$ cat src/rtl/life_if.sv
// life_if: control, display-read and status bundle for life_board_engine.
interface life_if #(
  parameter int BIT_WIDTH  = 3,
  parameter int BIT_HEIGHT = 3
);
  logic                           run;
  logic                           frame_tick;
  logic                           step;
  logic                           seed_load;
  logic [BIT_WIDTH-1:0]           rd_x;
  logic [BIT_HEIGHT-1:0]          rd_y;
  logic                           rd_cell;
  logic                           busy;
  logic                           gen_done;
  logic [15:0]                    gen_count;
  logic [BIT_WIDTH+BIT_HEIGHT:0]  population;
  modport master (
    output run, frame_tick, step, seed_load, rd_x, rd_y,
    input  rd_cell, busy, gen_done, gen_count, population
  );
  modport slave (
    input  run, frame_tick, step, seed_load, rd_x, rd_y,
    output rd_cell, busy, gen_done, gen_count, population
  );
endinterface

$ cat src/rtl/life_board_engine.sv
// life_board_engine: Game of Life (B3/S23) engine, one cell per cycle from a snapshot board.
// Define LIFE_WRAP_EN for a toroidal board; otherwise off-board neighbours are dead.
module life_board_engine #(
  parameter int BIT_WIDTH  = 3,
  parameter int BIT_HEIGHT = 3,
  parameter logic [2**(BIT_WIDTH+BIT_HEIGHT)-1:0] SEED = '0
) (
  input logic   clk,
  input logic   reset,
  life_if.slave bus
);
  localparam int IW = BIT_WIDTH + BIT_HEIGHT;
  localparam int N  = 2**IW;
  localparam logic [1:0] IDLE = 2'd0;
  localparam logic [1:0] EVAL = 2'd1;
  localparam logic [1:0] DONE = 2'd2;
  logic [1:0]            state;
  logic [N-1:0]          cur, prev;
  logic [IW-1:0]         idx;
  logic [IW:0]           acc, population;
  logic [15:0]           gen_count;
  logic [BIT_WIDTH-1:0]  x, nx;
  logic [BIT_HEIGHT-1:0] y, ny;
  logic [3:0]            nbr;
  logic                  ok, new_cell, start;
  assign x = idx[BIT_WIDTH-1:0];
  assign y = idx[IW-1:BIT_WIDTH];
  // Coordinates wrap naturally in their own width; the flat build masks the off-board ones.
  always_comb begin
    nbr = '0;
    nx  = '0;
    ny  = '0;
    ok  = 1'b0;
    for (int dy = -1; dy <= 1; dy++)
      for (int dx = -1; dx <= 1; dx++)
        if (dx != 0 || dy != 0) begin
          nx = x + BIT_WIDTH'(dx);
          ny = y + BIT_HEIGHT'(dy);
`ifdef LIFE_WRAP_EN
          ok = 1'b1;
`else
          ok = !((dx < 0 && x == '0) || (dx > 0 && x == '1) ||
                 (dy < 0 && y == '0) || (dy > 0 && y == '1));
`endif
          nbr = nbr + 4'(ok & prev[{ny, nx}]);
        end
  end
  assign new_cell = prev[idx] ? (nbr == 4'd2 || nbr == 4'd3) : (nbr == 4'd3);
  assign start    = (bus.frame_tick & bus.run) | bus.step;
  always_ff @(posedge clk) begin
    if (reset) begin
      cur        <= SEED;
      prev       <= '0;
      state      <= IDLE;
      idx        <= '0;
      acc        <= '0;
      gen_count  <= '0;
      population <= '0;
    end else if (state == IDLE) begin
      if (bus.seed_load) begin
        cur        <= SEED;
        gen_count  <= '0;
        population <= '0;
      end else if (start) begin
        prev  <= cur;
        idx   <= '0;
        acc   <= '0;
        state <= EVAL;
      end
    end else if (state == EVAL) begin
      cur[idx] <= new_cell;
      acc      <= acc + (IW+1)'(new_cell);
      idx      <= idx + IW'(1);
      if (idx == '1) state <= DONE;
    end else begin
      population <= acc;
      gen_count  <= gen_count + 16'd1;
      state      <= IDLE;
    end
  end
  assign bus.busy       = state != IDLE;
  assign bus.gen_done   = state == DONE;
  assign bus.gen_count  = gen_count;
  assign bus.population = population;
  assign bus.rd_cell    = bus.busy ? prev[{bus.rd_y, bus.rd_x}] : cur[{bus.rd_y, bus.rd_x}];
endmodule

$ cat src/flat_wrapper.sv
// flat-port wrapper written by rule: the top's interface ports become plain ports
module life_board_engine_flat 
#(
  parameter int BIT_WIDTH  = 3,
  parameter int BIT_HEIGHT = 3,
  parameter logic [2**(BIT_WIDTH+BIT_HEIGHT)-1:0] SEED = '0
)
  (clk, reset, bus_run, bus_frame_tick, bus_step, bus_seed_load, bus_rd_x, bus_rd_y, bus_rd_cell, bus_busy, bus_gen_done, bus_gen_count, bus_population);
  life_if #(.BIT_WIDTH(BIT_WIDTH), .BIT_HEIGHT(BIT_HEIGHT)) bus_i ();
  input logic clk;
  input logic reset;
  input wire logic [$bits(bus_i.run)-1:0] bus_run;
  input wire logic [$bits(bus_i.frame_tick)-1:0] bus_frame_tick;
  input wire logic [$bits(bus_i.step)-1:0] bus_step;
  input wire logic [$bits(bus_i.seed_load)-1:0] bus_seed_load;
  input wire logic [$bits(bus_i.rd_x)-1:0] bus_rd_x;
  input wire logic [$bits(bus_i.rd_y)-1:0] bus_rd_y;
  output wire logic [$bits(bus_i.rd_cell)-1:0] bus_rd_cell;
  output wire logic [$bits(bus_i.busy)-1:0] bus_busy;
  output wire logic [$bits(bus_i.gen_done)-1:0] bus_gen_done;
  output wire logic [$bits(bus_i.gen_count)-1:0] bus_gen_count;
  output wire logic [$bits(bus_i.population)-1:0] bus_population;
  assign bus_i.run = bus_run;
  assign bus_i.frame_tick = bus_frame_tick;
  assign bus_i.step = bus_step;
  assign bus_i.seed_load = bus_seed_load;
  assign bus_i.rd_x = bus_rd_x;
  assign bus_i.rd_y = bus_rd_y;
  assign bus_rd_cell = bus_i.rd_cell;
  assign bus_busy = bus_i.busy;
  assign bus_gen_done = bus_i.gen_done;
  assign bus_gen_count = bus_i.gen_count;
  assign bus_population = bus_i.population;
  life_board_engine #(.BIT_WIDTH(BIT_WIDTH), .BIT_HEIGHT(BIT_HEIGHT), .SEED(SEED)) u_core (.clk(clk), .reset(reset), .bus(bus_i));
endmodule
$ cat config.mk
export PLATFORM = asap7
export DESIGN_NAME = life_board_engine_flat
export DESIGN_NICKNAME = d
export VERILOG_FILES = /design/src/rtl/life_if.sv /design/src/rtl/life_board_engine.sv /design/src/flat_wrapper.sv
export SDC_FILE = /design/constraint.sdc
export NUM_CORES = 1
export LEC_CHECK = 0
export ABC_AREA = 1
export BUFFER_PORTS_ARGS = -buffer_cell BUFx2_ASAP7_75t_R
export CAP_MARGIN = 20
export CORE_MARGIN = 2
export CORE_UTILIZATION = 55
export CORNER = BC
export DETAILED_ROUTE_END_ITERATION = 10
export HOLD_SLACK_MARGIN = 12.0
export PLACE_DENSITY_LB_ADDON = 0.3
export SYNTH_ARGS = -nofsm -noshare
export SYNTH_HDL_FRONTEND = slang
export SYNTH_SLANG_ARGS = --single-unit
export TNS_END_PERCENT = 5
$ cat constraint.sdc
# times in ps, capacitances in fF
create_clock -name clk -period 880 [get_ports clk]
set_clock_uncertainty 5 [all_clocks]
set_input_delay 0 -clock clk [delete_from_list [all_inputs] [get_ports clk]]
set_output_delay 0 -clock clk [all_outputs]
set_load 2 [all_outputs]
# After elaboration in Yosys (flattened, before gate mapping)
# Cells that the tools add are included.
dict set report word_totals {
  wordCells 128
  out_inout_bits 26
  input_bits 12
  regBits 166
}
dict set report classes {
  n_addsub 14
  bitwise_logic 11
  reduce_logical 24
  mux 49
  n_eq_ne 12
  n_lt_le_gt_ge 11
}
# op count
set op_table {}
lappend op_table {{$mux W64} 3}
lappend op_table {{$lt A6 B7 Y1 const B} 10}
lappend op_table {{$bmux W1 S6} 11}
lappend op_table {{$bwmux W64} 1}
lappend op_table {{$mux W7} 7}
lappend op_table {{$mux W16} 3}
lappend op_table {{$add A4 B4 Y4} 7}
lappend op_table {{$mux W6} 4}
lappend op_table {{$add A16 B1 Y16 const B} 1}
lappend op_table {{$mux W1} 14}
lappend op_table {{$mux W2} 5}
lappend op_table {{$and A1 B1 Y1} 9}
lappend op_table {{$reduce_and A3 Y1} 3}
lappend op_table {{$eq A4 B2 Y1 const B} 2}
lappend op_table {{$logic_not A1 Y1} 8}
lappend op_table {{$add A7 B1 Y7} 1}
lappend op_table {{$add A3 B1 Y3 const B} 2}
lappend op_table {{$add A3 B3 Y3 const B} 2}
lappend op_table {{$add A6 B1 Y6 const B} 1}
lappend op_table {{$demux W1 S6} 1}
lappend op_table {{$eq A3 B3 Y1 const B} 2}
lappend op_table {{$eq A6 B6 Y1 const B} 1}
lappend op_table {{$ge A6 B1 Y1 const B} 1}
lappend op_table {{$logic_not A3 Y1} 2}
lappend op_table {{other kinds (12)} 20}

# Longest topological paths before layout
# Gate-level depths: netlist (run 1).
dict set report logic_depth {
  word_depth 17
  ltp_mapped 30
  mapped_depth_nobuf 25
}

# Worst setup path after synthesis (run 1)
# OpenSTA, ideal clock, no wires.
dict set report synth_path {
  kind {register -> register}
  start {register u_core.idx[0]}
  end {register u_core.cur[16]}
  required_time_ps 860.0
  path_stages_with_launch 31
  path_slack_ps 229.6
  path_buffers 5
  period_less_slack_ps 650.4
  setup_ps 15.0
  arrival_time_ps 630.4
  path_cell_list {DFFHQNx1 -> BUFx6f -> BUFx4f -> NOR2x1 -> BUFx2 -> XOR2x2 -> INVx1 -> AO21x1 -> AO21x1 -> NAND2x1 -> NOR2x1 -> AO21x1 -> AO21x1 -> AO21x1 -> AOI211x1 -> FAx1 -> INVx1 -> FAx1 -> INVx1 -> FAx1 -> FAx1 -> OAI21x1 -> INVx1 -> OAI21x1 -> AOI21x1 -> NAND2x2 -> INVx3 -> BUFx6f -> BUFx6f -> AO21x1 -> AND2x2}
}
dict set report synth_between {
  elab_chain_cells 17
  elab_cells_between_ends 59
  cone_classes {add/sub: 9; order compare: 2; eq/ne: 3; mux: 24; bitwise: 8; reduce/logical: 13}
}
# item line_no
set synth_lines {}
lappend synth_lines {{from (decl)} life_board_engine.sv:19} ;# logic [IW-1:0] idx;
lappend synth_lines {{from (signal assigned)} life_board_engine.sv:73} ;# idx <= idx + IW'(1);
lappend synth_lines {{$add A3 B3 Y3 or $logic_not A3 Y1 (tied branches)} {life_board_engine.sv:37, life_board_engine.sv:42}}
lappend synth_lines {{$bmux W1 S6 or $logic_or A1 B1 Y1 (tied branches)} {life_board_engine.sv:45, life_board_engine.sv:42}}
lappend synth_lines {{$mux W1 (not written as such) or $logic_not A1 Y1 (tied branches)} {life_board_engine.sv:45, life_board_engine.sv:42}}
lappend synth_lines {{$and A1 B1 Y1} life_board_engine.sv:45} ;# nbr = nbr + 4'(ok & prev[{ny, nx}]);
lappend synth_lines {{$add A4 B4 Y4 (7 in a row)} life_board_engine.sv:45}
lappend synth_lines {{$eq A4 B2 Y1} life_board_engine.sv:48} ;# assign new_cell = prev[idx] ? (nbr == 4'd2 || nbr == 4'd3) : (nbr == 4'd3);
lappend synth_lines {{$logic_or A1 B1 Y1} life_board_engine.sv:48}
lappend synth_lines {{$mux W1} life_board_engine.sv:48}
lappend synth_lines {{$bwmux W64 *} life_board_engine.sv:71} ;# cur[idx] <= new_cell;
lappend synth_lines {{$mux W64 *} life_board_engine.sv:70} ;# end else if (state == EVAL) begin
lappend synth_lines {{$mux W64 *} life_board_engine.sv:59} ;# end else if (state == IDLE) begin
lappend synth_lines {{to (signal, indexed assignment)} life_board_engine.sv:71}
lappend synth_lines {{to (decl)} life_board_engine.sv:18} ;# logic [N-1:0] cur, prev;
# Mark *: on every way between the ends. The rest lies on a longest branch, timed or not. The select of a mux whose other input is x is not followed.
# A chain may end at the register's enable or synchronous reset.

# Worst setup path in the final report (run 1)
dict set report layout_path {
  start {register u_core.idx[0]}
  end {register u_core.cur[53]}
}
# Same word-level chain as after synthesis.

==> flow_summary.yaml, run 1 <==
global_route:
  grt_pass1_wl_mm: 6.89
  grt_overflow: 0
  grt_pass1_vias: 12892
  grt_max_degree: 94
  grt.total_usage_pct: 10.5
critical_path:
  worstPathRequired_ps: 937
  cp_data_arrival_time_ps: 838
  path_max_fanout: 49
  path_class: "reg2reg"
  slowest_stage: "FAx1"
  slowest_delay_ps: 85
  crit_path_end_kind: "register"
  ff2ff_setup_slack_ps: 99
  start_kind: "register"
  crit_path_frequent_cell: "AO21x1"
drt:
  routedWlPerCell_um: 2.61
  drtPass1Iterations: 4
  totalWireLength_mm: 4.56
  route.detailed.drc: 0
  vias: 14593
  viasPerCell: 8.36
  antenna_left: 0
  initialDrtViolationCount: 438
layout:
  fillers: 1833
  nNetsFinal: 1612
  drive_gt1_share_pct: 28.4
  n_antenna_cell: 0
  syn2layout_area_growth_pct: 3.02
  final_util_pct: 57.5
synth:
  seq_area_frac_synth_pct: 25.6
  synth-simple-area-share_pct: 24.5
  synthArstFlopShare_pct: 0
  synth_seq_cells: 166
  synth_flop_cell: "DFFHQNx1"
  synth_top_area_cell: "DFFHQNx1"
  synth-compound-area-share_pct: 40.1
  synth_cells: 1642
  synth-xor-area-share_pct: 0.339
  synth.avg_cell_area_um2: 0.115
  ys_types: 38
  ys_top_cells_by_area: "DFFHQNx1 (26%), NOR2x1 (8.0%), AO21x1 (8.0%)"
  synth_top_area_share_pct: 25.6
  synth_comb_area_leader: "compound AO/OA/AOI/OAI gates"
  ys_warn_count: 1
  syn_area_um2: 189
  synth_nets: 1658
  synth-adder-area-share_pct: 0.431
power:
  p_total_w: 0.000929
  leakagePower_nw: 125
  ir_drop_mv: 1.76
  powerDensity_mw_per_mm2: 4770
die:
  rows: 68
  die-height_um: 22.5
  start_util_pct: 55.8
  die_x_um: 22.5
  core_um2: 339
  ios: 38
  die_area_um2: 508
outcome:
  outcome: "complete, no violations"
sta:
  drv_slew: 0
  hold_viol: 0
  rsz0062_at_grt: "no"
  timing.final.crit_period_ps: 781
  tightest_slew_ps: 252
  setup_violations: 0
  relSlewSlack_pct: 21.3
  fmax_mhz: 1280
  min_period_over_period_pct: 88.8
  fin_tns_setup_ps: 0
cts:
  cts_tree: "built"
  cts_setup_buffers: 0
  clock_latency_ps: 65
  cts_buffers: 17
  htreeDepth: 4
  cts_max_path_buffers: 2
  cts_resized: 0
  cts-root-buf: "BUFx4"
  clock-sinks: 166
  clk_pin_slew_ps: 15
job:
  maxCapViolations: 0
place:
  hpwl_mm: 3.29
  numPortBuffers: 37
  globalplace.congestion: 0.622
hold_path:
  worstHoldPathType: "in2reg"
## cell usage in the layout (no fill, tap or decap), drive strengths merged, types with 7 or more instances in the layout
master	n
AND2	129
OA21	128
AO22	19
NAND2	142
OAI22	9
AO32	7
AO21	172
AOI22	24
INV	158
OAI21	87
AND3	49
AOI211	54
NOR2	174
DFFHQN	166
BUF	85
OA211	82
AO221	16
AOI21	69
## layout make-up
class	instances	area, um^2	area share, %
well taps	136	3.97	2.03
clock buffers	19	4.24	2.18
inverters	150	6.74	3.45
flip-flops and latches	166	48.4	24.8
multi-input cells	1195	124	63.5
clock inverters	13	2.62	1.35
repair buffers	66	5.15	2.64
## routing by layer
| metal | vias to the layer above | GRT usage [%] | wire length (um) |
|---|---|---|---|
| M4 | 83 | 2.57 | 502 |
| M2 | 8018 | 25.7 | 1790 |
| M7 | - | 0 | 0 |
| M1 | 5543 | - | - |
| M5 | 0 | 2.16 | 92 |
| M3 | 949 | 20.5 | 2180 |
| M6 | 0 | 0 | 0 |
## state kept, by name (all words and copies together), names as in the netlist
signal and count:
u_core.prev 64, u_core.bus.population 7, u_core.idx 6, u_core.cur 64
u_core.bus.gen_count 16, u_core.state 2, u_core.acc 7
## timing repair
action | in CTS | in global routing
setup endpoints to repair | 0 | 0
hold endpoints to repair | 24 | 0
hold buffers | 14 | 0
## logic make-up after synthesis
kind of cell    after synthesis
flops                       166
fa+ha+maj                     4
xor+xnor                      4
compound gates              668
buf+inv                     281
simple gates                519
## Yosys cell counts, types with 2 or more instances
| master | n |
|---|---|
| NOR2x1 | 173 |
| AO21x1 | 172 |
| DFFHQNx1 | 166 |
| INVx1 | 145 |
| NAND2x1 | 140 |
| AND2x2 | 129 |
| OA21x2 | 128 |
| BUFx2 | 109 |
| OAI21x1 | 87 |
| OA211x2 | 82 |
| AOI21x1 | 69 |
| AOI211x1 | 54 |
| AND3x1 | 49 |
| AOI22x1 | 24 |
| AO22x1 | 19 |
| AO221x1 | 16 |
| BUFx3 | 13 |
| OAI22x1 | 9 |
| AO32x1 | 7 |
| OR4x1 | 6 |
| BUFx6f | 5 |
| NAND3x1 | 5 |
| OR3x1 | 5 |
| FAx1 | 4 |
| BUFx4f | 3 |
| NOR3x1 | 3 |
| XOR2x2 | 3 |
| AND4x1 | 2 |
| INVx2 | 2 |
| INVx3 | 2 |
| NAND2x2 | 2 |
| OR2x2 | 2 |
| OR5x1 | 2 |
## final timing paths
| check | start | to | depth (start not counted) |
|---|---|---|---|
| hold reg to reg | u_core.acc[4]$_SDFFE_PP0P_ | u_core.acc[4]$_SDFFE_PP0P_ | 1 |
| setup / recovery | u_core.idx[0]$_SDFFE_PP0P_ | u_core.cur[53]$_SDFFE_PP0P_ | 27 |
| setup reg to reg | u_core.idx[0]$_SDFFE_PP0P_ | u_core.cur[53]$_SDFFE_PP0P_ | 27 |
| hold / removal | bus_run | u_core.acc[5]$_SDFFE_PP0P_ | 7 |
## worst max-delay path, delay by kind of cell, from the launching register on
| family | cells | cell delay, ps |
|---|---|---|
| AND/OR/NAND/NOR | 6 | 97 |
| AO/OA/AOI/OAI | 10 | 177 |
| adder cells (fa/ha/maj) | 4 | 187 |
| buffers and inverters | 7 | 189 |
| flip-flops | 1 | 73 |
## where the power goes
part / switching [W] / internal, W
Combinational: 0.000203 / 0.000109
Clock: 0.000140 / 0.000153
Sequential: 0.0000169 / 0.000307
## metrics by stage
step / area (um^2) / setup WS [ps] / std cells / hold WS, ps
final: 195 / 98.7 / 1745 / 17.3
after floorplan: 189 / 230 / 1642 / 25.4
after detailed placement: 187 / 111 / 1699 / 24.7
after global placement: 187 / 121 / 1699 / 23.8
after global routing: 195 / 67.7 / 1745 / 15.5
after CTS: 195 / 112 / 1745 / 13.0
Note: power is estimated with default switching activity, not from simulation.
==> inputs of run 2 (changes only) <==
--- a/config.mk
+++ b/config.mk
@@ -8,9 +8,11 @@
 export ABC_AREA = 1
 export BUFFER_PORTS_ARGS = -buffer_cell BUFx2_ASAP7_75t_R
 export CAP_MARGIN = 20
+export CORE_ASPECT_RATIO = 0.8
 export CORE_MARGIN = 2
 export CORE_UTILIZATION = 55
 export CORNER = BC
+export CTS_BUF_LIST = BUFx8_ASAP7_75t_R
 export DETAILED_ROUTE_END_ITERATION = 10
 export HOLD_SLACK_MARGIN = 12.0
 export PLACE_DENSITY_LB_ADDON = 0.3
==> run 2 against run 1 <==
Count of clock-buffer cells in the layout unchanged. Register-to-register slack got worse by 26 ps. Setup slack got worse by 26 ps. Design area decreased by 1.7%. Wire length increased by 4.0%. Critical path depth unchanged. Power decreased by 7.6%. Utilization decreased by 0.32 points. Global-route usage increased by 0.37 points. Sequential share of layout area increased by 0.44 points. First-iteration DRC count increased by 12%. Combinational power about the same. Critical path type unchanged.
==> flow_summary.yaml, run 2 (same netlist as run 1, synthesis figures left out) <==
sta:
  fin_tns_setup_ps: 0
  tightest_slew_ps: 212
  relSlewSlack_pct: 33.9
  min_period_over_period_pct: 91.7
  fmax_mhz: 1240
  hold_viol: 0
  timing.final.crit_period_ps: 807
  setup_violations: 0
  rsz0062_at_grt: "no"
  holdWs_ps: 14.6
  drv_slew: 0
global_route:
  grt_pass1_wl_mm: 7.14
  busiest_layer: "M2"
  grt_use_m4_pct: 3.90
  grt_pass1_vias: 12790
  grt_overflow: 0
  m2_usage_pct: 28.0
  grt_max_degree: 85
  grt.m3_usage_pct: 19.5
  grt.total_usage_pct: 10.9
critical_path:
  path_max_fanout: 49
  cp_data_arrival_time_ps: 848
  start_kind: "register"
  slowest_stage: "FAx1"
  cp-startpoint: "u_core.idx[0]$_SDFFE_PP0P_"
  crit_path_end_kind: "register"
  crit_path_frequent_cell: "AO21x1"
  crit_end: "u_core.cur[52]$_SDFFE_PP0P_"
  path_class: "reg2reg"
  reg2reg_to: "u_core.cur[52]$_SDFFE_PP0P_"
  worstPathRequired_ps: 921
  r2r-start: "u_core.idx[0]$_SDFFE_PP0P_"
  reg2regPathDepth: 27
  ff2ff_setup_slack_ps: 73
  slowest_delay_ps: 87
layout:
  syn2layout_area_growth_pct: 1.23
  fillers: 1730
  final_cell_area_um2: 192
  regArea_um2: 48.4
  final_cell_mix: "AO21x1 (172), NOR2x1 (171), DFFHQNx1 (166)"
  nNetsFinal: 1605
  multiInputGateArea_um2: 124
  n_antenna_cell: 0
  drive_gt1_share_pct: 27.9
  reg_top3: "u_core.cur x64, u_core.prev x64, u_core.bus.gen_count x16"
  final_common_cell: "AO21x1"
cts:
  cts_buffers: 17
  cts-root-buf: "BUFx8"
  clock-sinks: 166
  cts_tree: "built"
  clk_pin_slew_ps: 15
  cts_max_path_buffers: 2
  htreeDepth: 4
  clock_latency_ps: 52
die:
  die_x_um: 24.7
  start_util_pct: 56.5
  core_um2: 335
  rows: 60
  die-height_um: 20.6
  ios: 38
  die_area_um2: 509
power:
  ir_drop_mv: 1.91
  p_total_w: 0.000858
  powerDensity_mw_per_mm2: 4480
  leakagePower_nw: 122
place:
  dpl_cell_area_um2: 186
  globalplace.congestion: 0.628
  hpwl_mm: 3.35
  numPortBuffers: 37
drt:
  initialDrtViolationCount: 492
  routedWlPerCell_um: 2.75
  totalWireLength_mm: 4.74
  viasPerCell: 8.63
  vias: 14853
  drtPass1Iterations: 4
  antenna_left: 0
  route.detailed.drc: 0
job:
  maxCapViolations: 0
outcome:
  outcome: "complete, no violations"
hold_path:
  worstHoldPathType: "in2reg"
run 2: final cells by class:
| class | instances | area share (%) |
|---|---|---|
| Timing Repair Buffer | 59 | 2.37 |
| Tap cell | 120 | 1.83 |
| Clock buffer | 19 | 1.74 |
| Multi-Input combinational cell | 1195 | 64.6 |
| Sequential cell | 166 | 25.3 |
| Clock inverter | 13 | 0.639 |
| Inverter | 150 | 3.52 |
run 2: worst min path at each step:
stage | start | to | slack (ps) | depth (start not counted)
2_1_floorplan | bus_rd_y[2] | bus_rd_cell | 25 | 2
3_3_place_gp | reset | u_core.cur[35]$_SDFFE_PP0P_ | 24 | 2
3_5_place_dp | reset | u_core.cur[59]$_SDFFE_PP0P_ | 24 | 2
4_1_cts | bus_step | u_core.acc[6]$_SDFFE_PP0P_ | 13 | 5
5_1_grt | bus_step | u_core.acc[6]$_SDFFE_PP0P_ | 17 | 5
6_report | bus_step | u_core.acc[6]$_SDFFE_PP0P_ | 15 | 5
run 2: per-stage QoR:
stage	worst slack [ps]	instances	util, %
3_3_place_gp	116	1681	55.6
5_1_grt	56.2	1722	57.2
6_report	73.0	1722	57.2
3_5_place_dp	103	1681	55.6
4_1_cts	105	1722	57.2
2_1_floorplan	230	1642	-
run 2: repair_timing:
item                      4_1_cts  5_1_grt
hold endpoints to repair       19        0
resized for setup               0        0
hold buffers                    9        0
setup buffers                   0        0
run 2: metal layers:
layer | share of wire [%] | vias up | routed length [um]
M2 | 39 | 8068 | 1840
M3 | 44 | 1155 | 2110
M6 | 0.021 | 0 | 1
M7 | 0 | - | 0
M1 | - | 5530 | -
M4 | 15 | 96 | 705
M5 | 1.8 | 4 | 86
run 2: where the power goes:
group	switching [W]	total, W	internal [W]
Sequential	0.0000167	0.000324	0.000307
Combinational	0.000205	0.000313	0.000108
Clock	0.000116	0.000222	0.000105
Total	0.000338	0.000858	0.000520
run 2: critical path: cells and delay by family (launching register included):
family	cells	cell delay [ps]
AOI/OAI and AO/OA	10	181
adders and majority gates	4	189
DFF	1	84
and+or+nand+nor	6	102
buffers and inverters	7	171
==> inputs of run 3 (changes only) <==
--- a/config.mk
+++ b/config.mk
@@ -5,7 +5,6 @@
 export SDC_FILE = /design/constraint.sdc
 export NUM_CORES = 1
 export LEC_CHECK = 0
-export ABC_AREA = 1
 export BUFFER_PORTS_ARGS = -buffer_cell BUFx2_ASAP7_75t_R
 export CAP_MARGIN = 20
 export CORE_ASPECT_RATIO = 0.8
==> run 3 against run 2 <==
Area after synthesis shrank 8.8%. Count of clock-buffer cells in the layout is the same. Die area shrank 7.3%.
==> flow_summary.yaml, run 3 <==
power:
  leakagePower_nw: 122
  ir_drop_mv: 1.65
  powerDensity_mw_per_mm2: 3830
die:
  rows: 58
  die_x_um: 23.8
  die-height_um: 19.8
  core_um2: 309
  die_area_um2: 472
  start_util_pct: 55.9
  ios: 38
job:
  maxCapViolations: 0
cts:
  clock_latency_ps: 52
  cts_setup_buffers: 0
  cts-root-buf: "BUFx8"
  cts_buffers: 17
  htreeDepth: 4
  cts_resized: 0
  clock-sinks: 166
  cts_max_path_buffers: 2
  cts_hold_buf: 11
  clk_pin_slew_ps: 16
  cts_tree: "built"
drt:
  drtPass1Iterations: 6
  initialDrtViolationCount: 495
  antenna_left: 0
  wl_m3_mm: 1.98
  routedWlPerCell_um: 2.79
  route.detailed.drc: 0
  viasPerCell: 8.83
  vias: 14116
  topRoutingLayerUsed: "M6"
  wl_m2_mm: 1.69
  dr_wl_m4_um: 695
  totalWireLength_mm: 4.47
synth:
  synth_cells: 1512
  ys_top_cells_by_area: "DFFHQNx1 (28%), OA211x2 (17%), NAND2x1 (8.5%)"
  synth_most_common_cell: "OA211x2"
  synth_flop_cell: "DFFHQNx1"
  synth_top_area_share_pct: 28.1
  synthArstFlopShare_pct: 0
  yosys-top-cells-count: "OA211x2 (255), INVx1 (179), NAND2x1 (168)"
  synth_top_area_cell: "DFFHQNx1"
  synth.avg_cell_area_um2: 0.114
  synth_seq_cells: 166
  syn_area_um2: 173
  seq_area_frac_synth_pct: 28.1
  ys_types: 34
  synth_nets: 1528
  ys_warn_count: 1
global_route:
  grt_pass1_wl_mm: 6.58
  grt_pass1_vias: 11678
  grt.total_usage_pct: 11.0
  grt_max_degree: 75
  grt_overflow: 0
sta:
  rsz0062_at_grt: "no"
  fmax_mhz: 1290
  min_period_over_period_pct: 88.3
  timing.final.crit_period_ps: 777
  hold_viol: 0
  setup_violations: 0
  relSlewSlack_pct: 36.9
  drv_slew: 0
  fin_tns_setup_ps: 0
  tightest_slew_ps: 202
critical_path:
  reg2reg_to: "u_core.cur[24]$_SDFFE_PP0P_"
  crit_path_end_kind: "register"
  start_kind: "register"
  path_max_fanout: 50
  ff2ff_setup_slack_ps: 103
  r2r-start: "u_core.idx[0]$_SDFFE_PP0P_"
  path_class: "reg2reg"
  cp_data_arrival_time_ps: 820
  worstPathRequired_ps: 923
  reg2regPathDepth: 21
layout:
  n_antenna_cell: 0
  syn2layout_area_growth_pct: 2.25
  final_cell_mix: "OA211x2 (255), INVx1 (180), NAND2x1 (168)"
  reg_top3: "u_core.cur x64, u_core.prev x64, u_core.bus.gen_count x16"
  final_util_pct: 57.2
  drive_gt1_share_pct: 39.0
  fillers: 1627
  final_cell_area_um2: 176
  final_common_cell: "OA211x2"
  nNetsFinal: 1485
place:
  dpl_cell_area_um2: 170
  numPortBuffers: 37
  globalplace.congestion: 0.606
  hpwl_mm: 3.04
hold_path:
  holdPathStages: 5
  hold_start: "bus_run"
  hold-path-endpoint: "u_core.state[0]$_SDFFE_PP0P_"
  worstHoldPathType: "in2reg"
outcome:
  outcome: "complete, no violations"
## run 3: cell types whose count changed in the layout (fill, tap and decap cells not counted), moves of 60 or more
cell	previous run	this run
AOI21x1	69	9
NOR2x1	171	34
OA211x2	82	255
OR3x1	5	75
AND2x2	129	62
OAI21x1	87	23
AO21x1	172	82
## run 3: worst max-delay path: stages, from the launching register on
cell      delay (ps)
DFFHQNx1          91
INVx2             75
OA211x2           62
AO221x1           23
AO21x1            20
AO21x1            17
AND2x2            14
AO21x1            17
OA211x2           22
OA21x2            19
FAx1              37
INVx1             14
FAx1              34
INVx1             12
FAx1              24
FAx1              67
NAND2x1           26
AOI21x1            9
OR4x2             59
BUFx3             42
AO32x1            28
AND2x2            14
## run 3: how the worst max path moves through the flow
stage	start	to	slack (ps)	cells past startpoint
final	u_core.idx[0]$_SDFFE_PP0P_	u_core.cur[24]$_SDFFE_PP0P_	103	21
after global routing	u_core.idx[0]$_SDFFE_PP0P_	u_core.cur[24]$_SDFFE_PP0P_	80	21
after CTS	u_core.idx[0]$_SDFFE_PP0P_	u_core.cur[24]$_SDFFE_PP0P_	124	21
after detailed placement	u_core.idx[0]$_SDFFE_PP0P_	u_core.cur[24]$_SDFFE_PP0P_	120	21
after global placement	u_core.idx[0]$_SDFFE_PP0P_	u_core.cur[24]$_SDFFE_PP0P_	125	21
after floorplan	u_core.idx[1]$_SDFFE_PP0P_	u_core.acc[5]$_SDFFE_PP0P_	253	26
## run 3: stage by stage
| step | total power (W) | setup WS (ps) | cells | hold slack, ps |
|---|---|---|---|---|
| after floorplan | 0.000438 | 253 | 1512 | 8.13 |
| after global placement | 0.000452 | 125 | 1555 | 33.0 |
| after global routing | 0.000687 | 80.4 | 1598 | 13.7 |
| after CTS | 0.000672 | 124 | 1598 | 13.3 |
| final | 0.000675 | 103 | 1598 | 15.3 |
| after detailed placement | 0.000452 | 120 | 1555 | 33.8 |
## run 3: cell families after synthesis
kind of cell	share of synthesized area, %
flip-flops	28.1
AO/OA/AOI/OAI	34.1
buffers and inverters	10.3
AND/OR/NAND/NOR	25.6
adder cells (fa/ha/maj)	0.473
XOR/XNOR	1.49
## run 3: per-layer routing
metal	global-route usage (%)	vias up
M6	0	0
M4	3.96	103
M3	20.0	1287
M2	27.8	7496
M7	0	-
M1	-	5228
M5	1.87	2
## run 3: where the power goes
part	total, W	switching, W	internal, W
clock network	0.000229	0.000121	0.000108
logic	0.000141	0.0000759	0.0000649
registers	0.000306	0.0000102	0.000295
## run 3: cell type report
| cell class | count | area (um^2) | share of cell area (%) |
|---|---|---|---|
| clock buffers | 19 | 3.32 | 1.88 |
| clock inverters | 13 | 1.84 | 1.04 |
| inverters | 181 | 7.96 | 4.51 |
| multi-input cells | 1039 | 107 | 60.4 |
| flip-flops and latches | 166 | 48.4 | 27.5 |
| well taps | 116 | 3.38 | 1.92 |
| repair buffers | 64 | 4.96 | 2.81 |
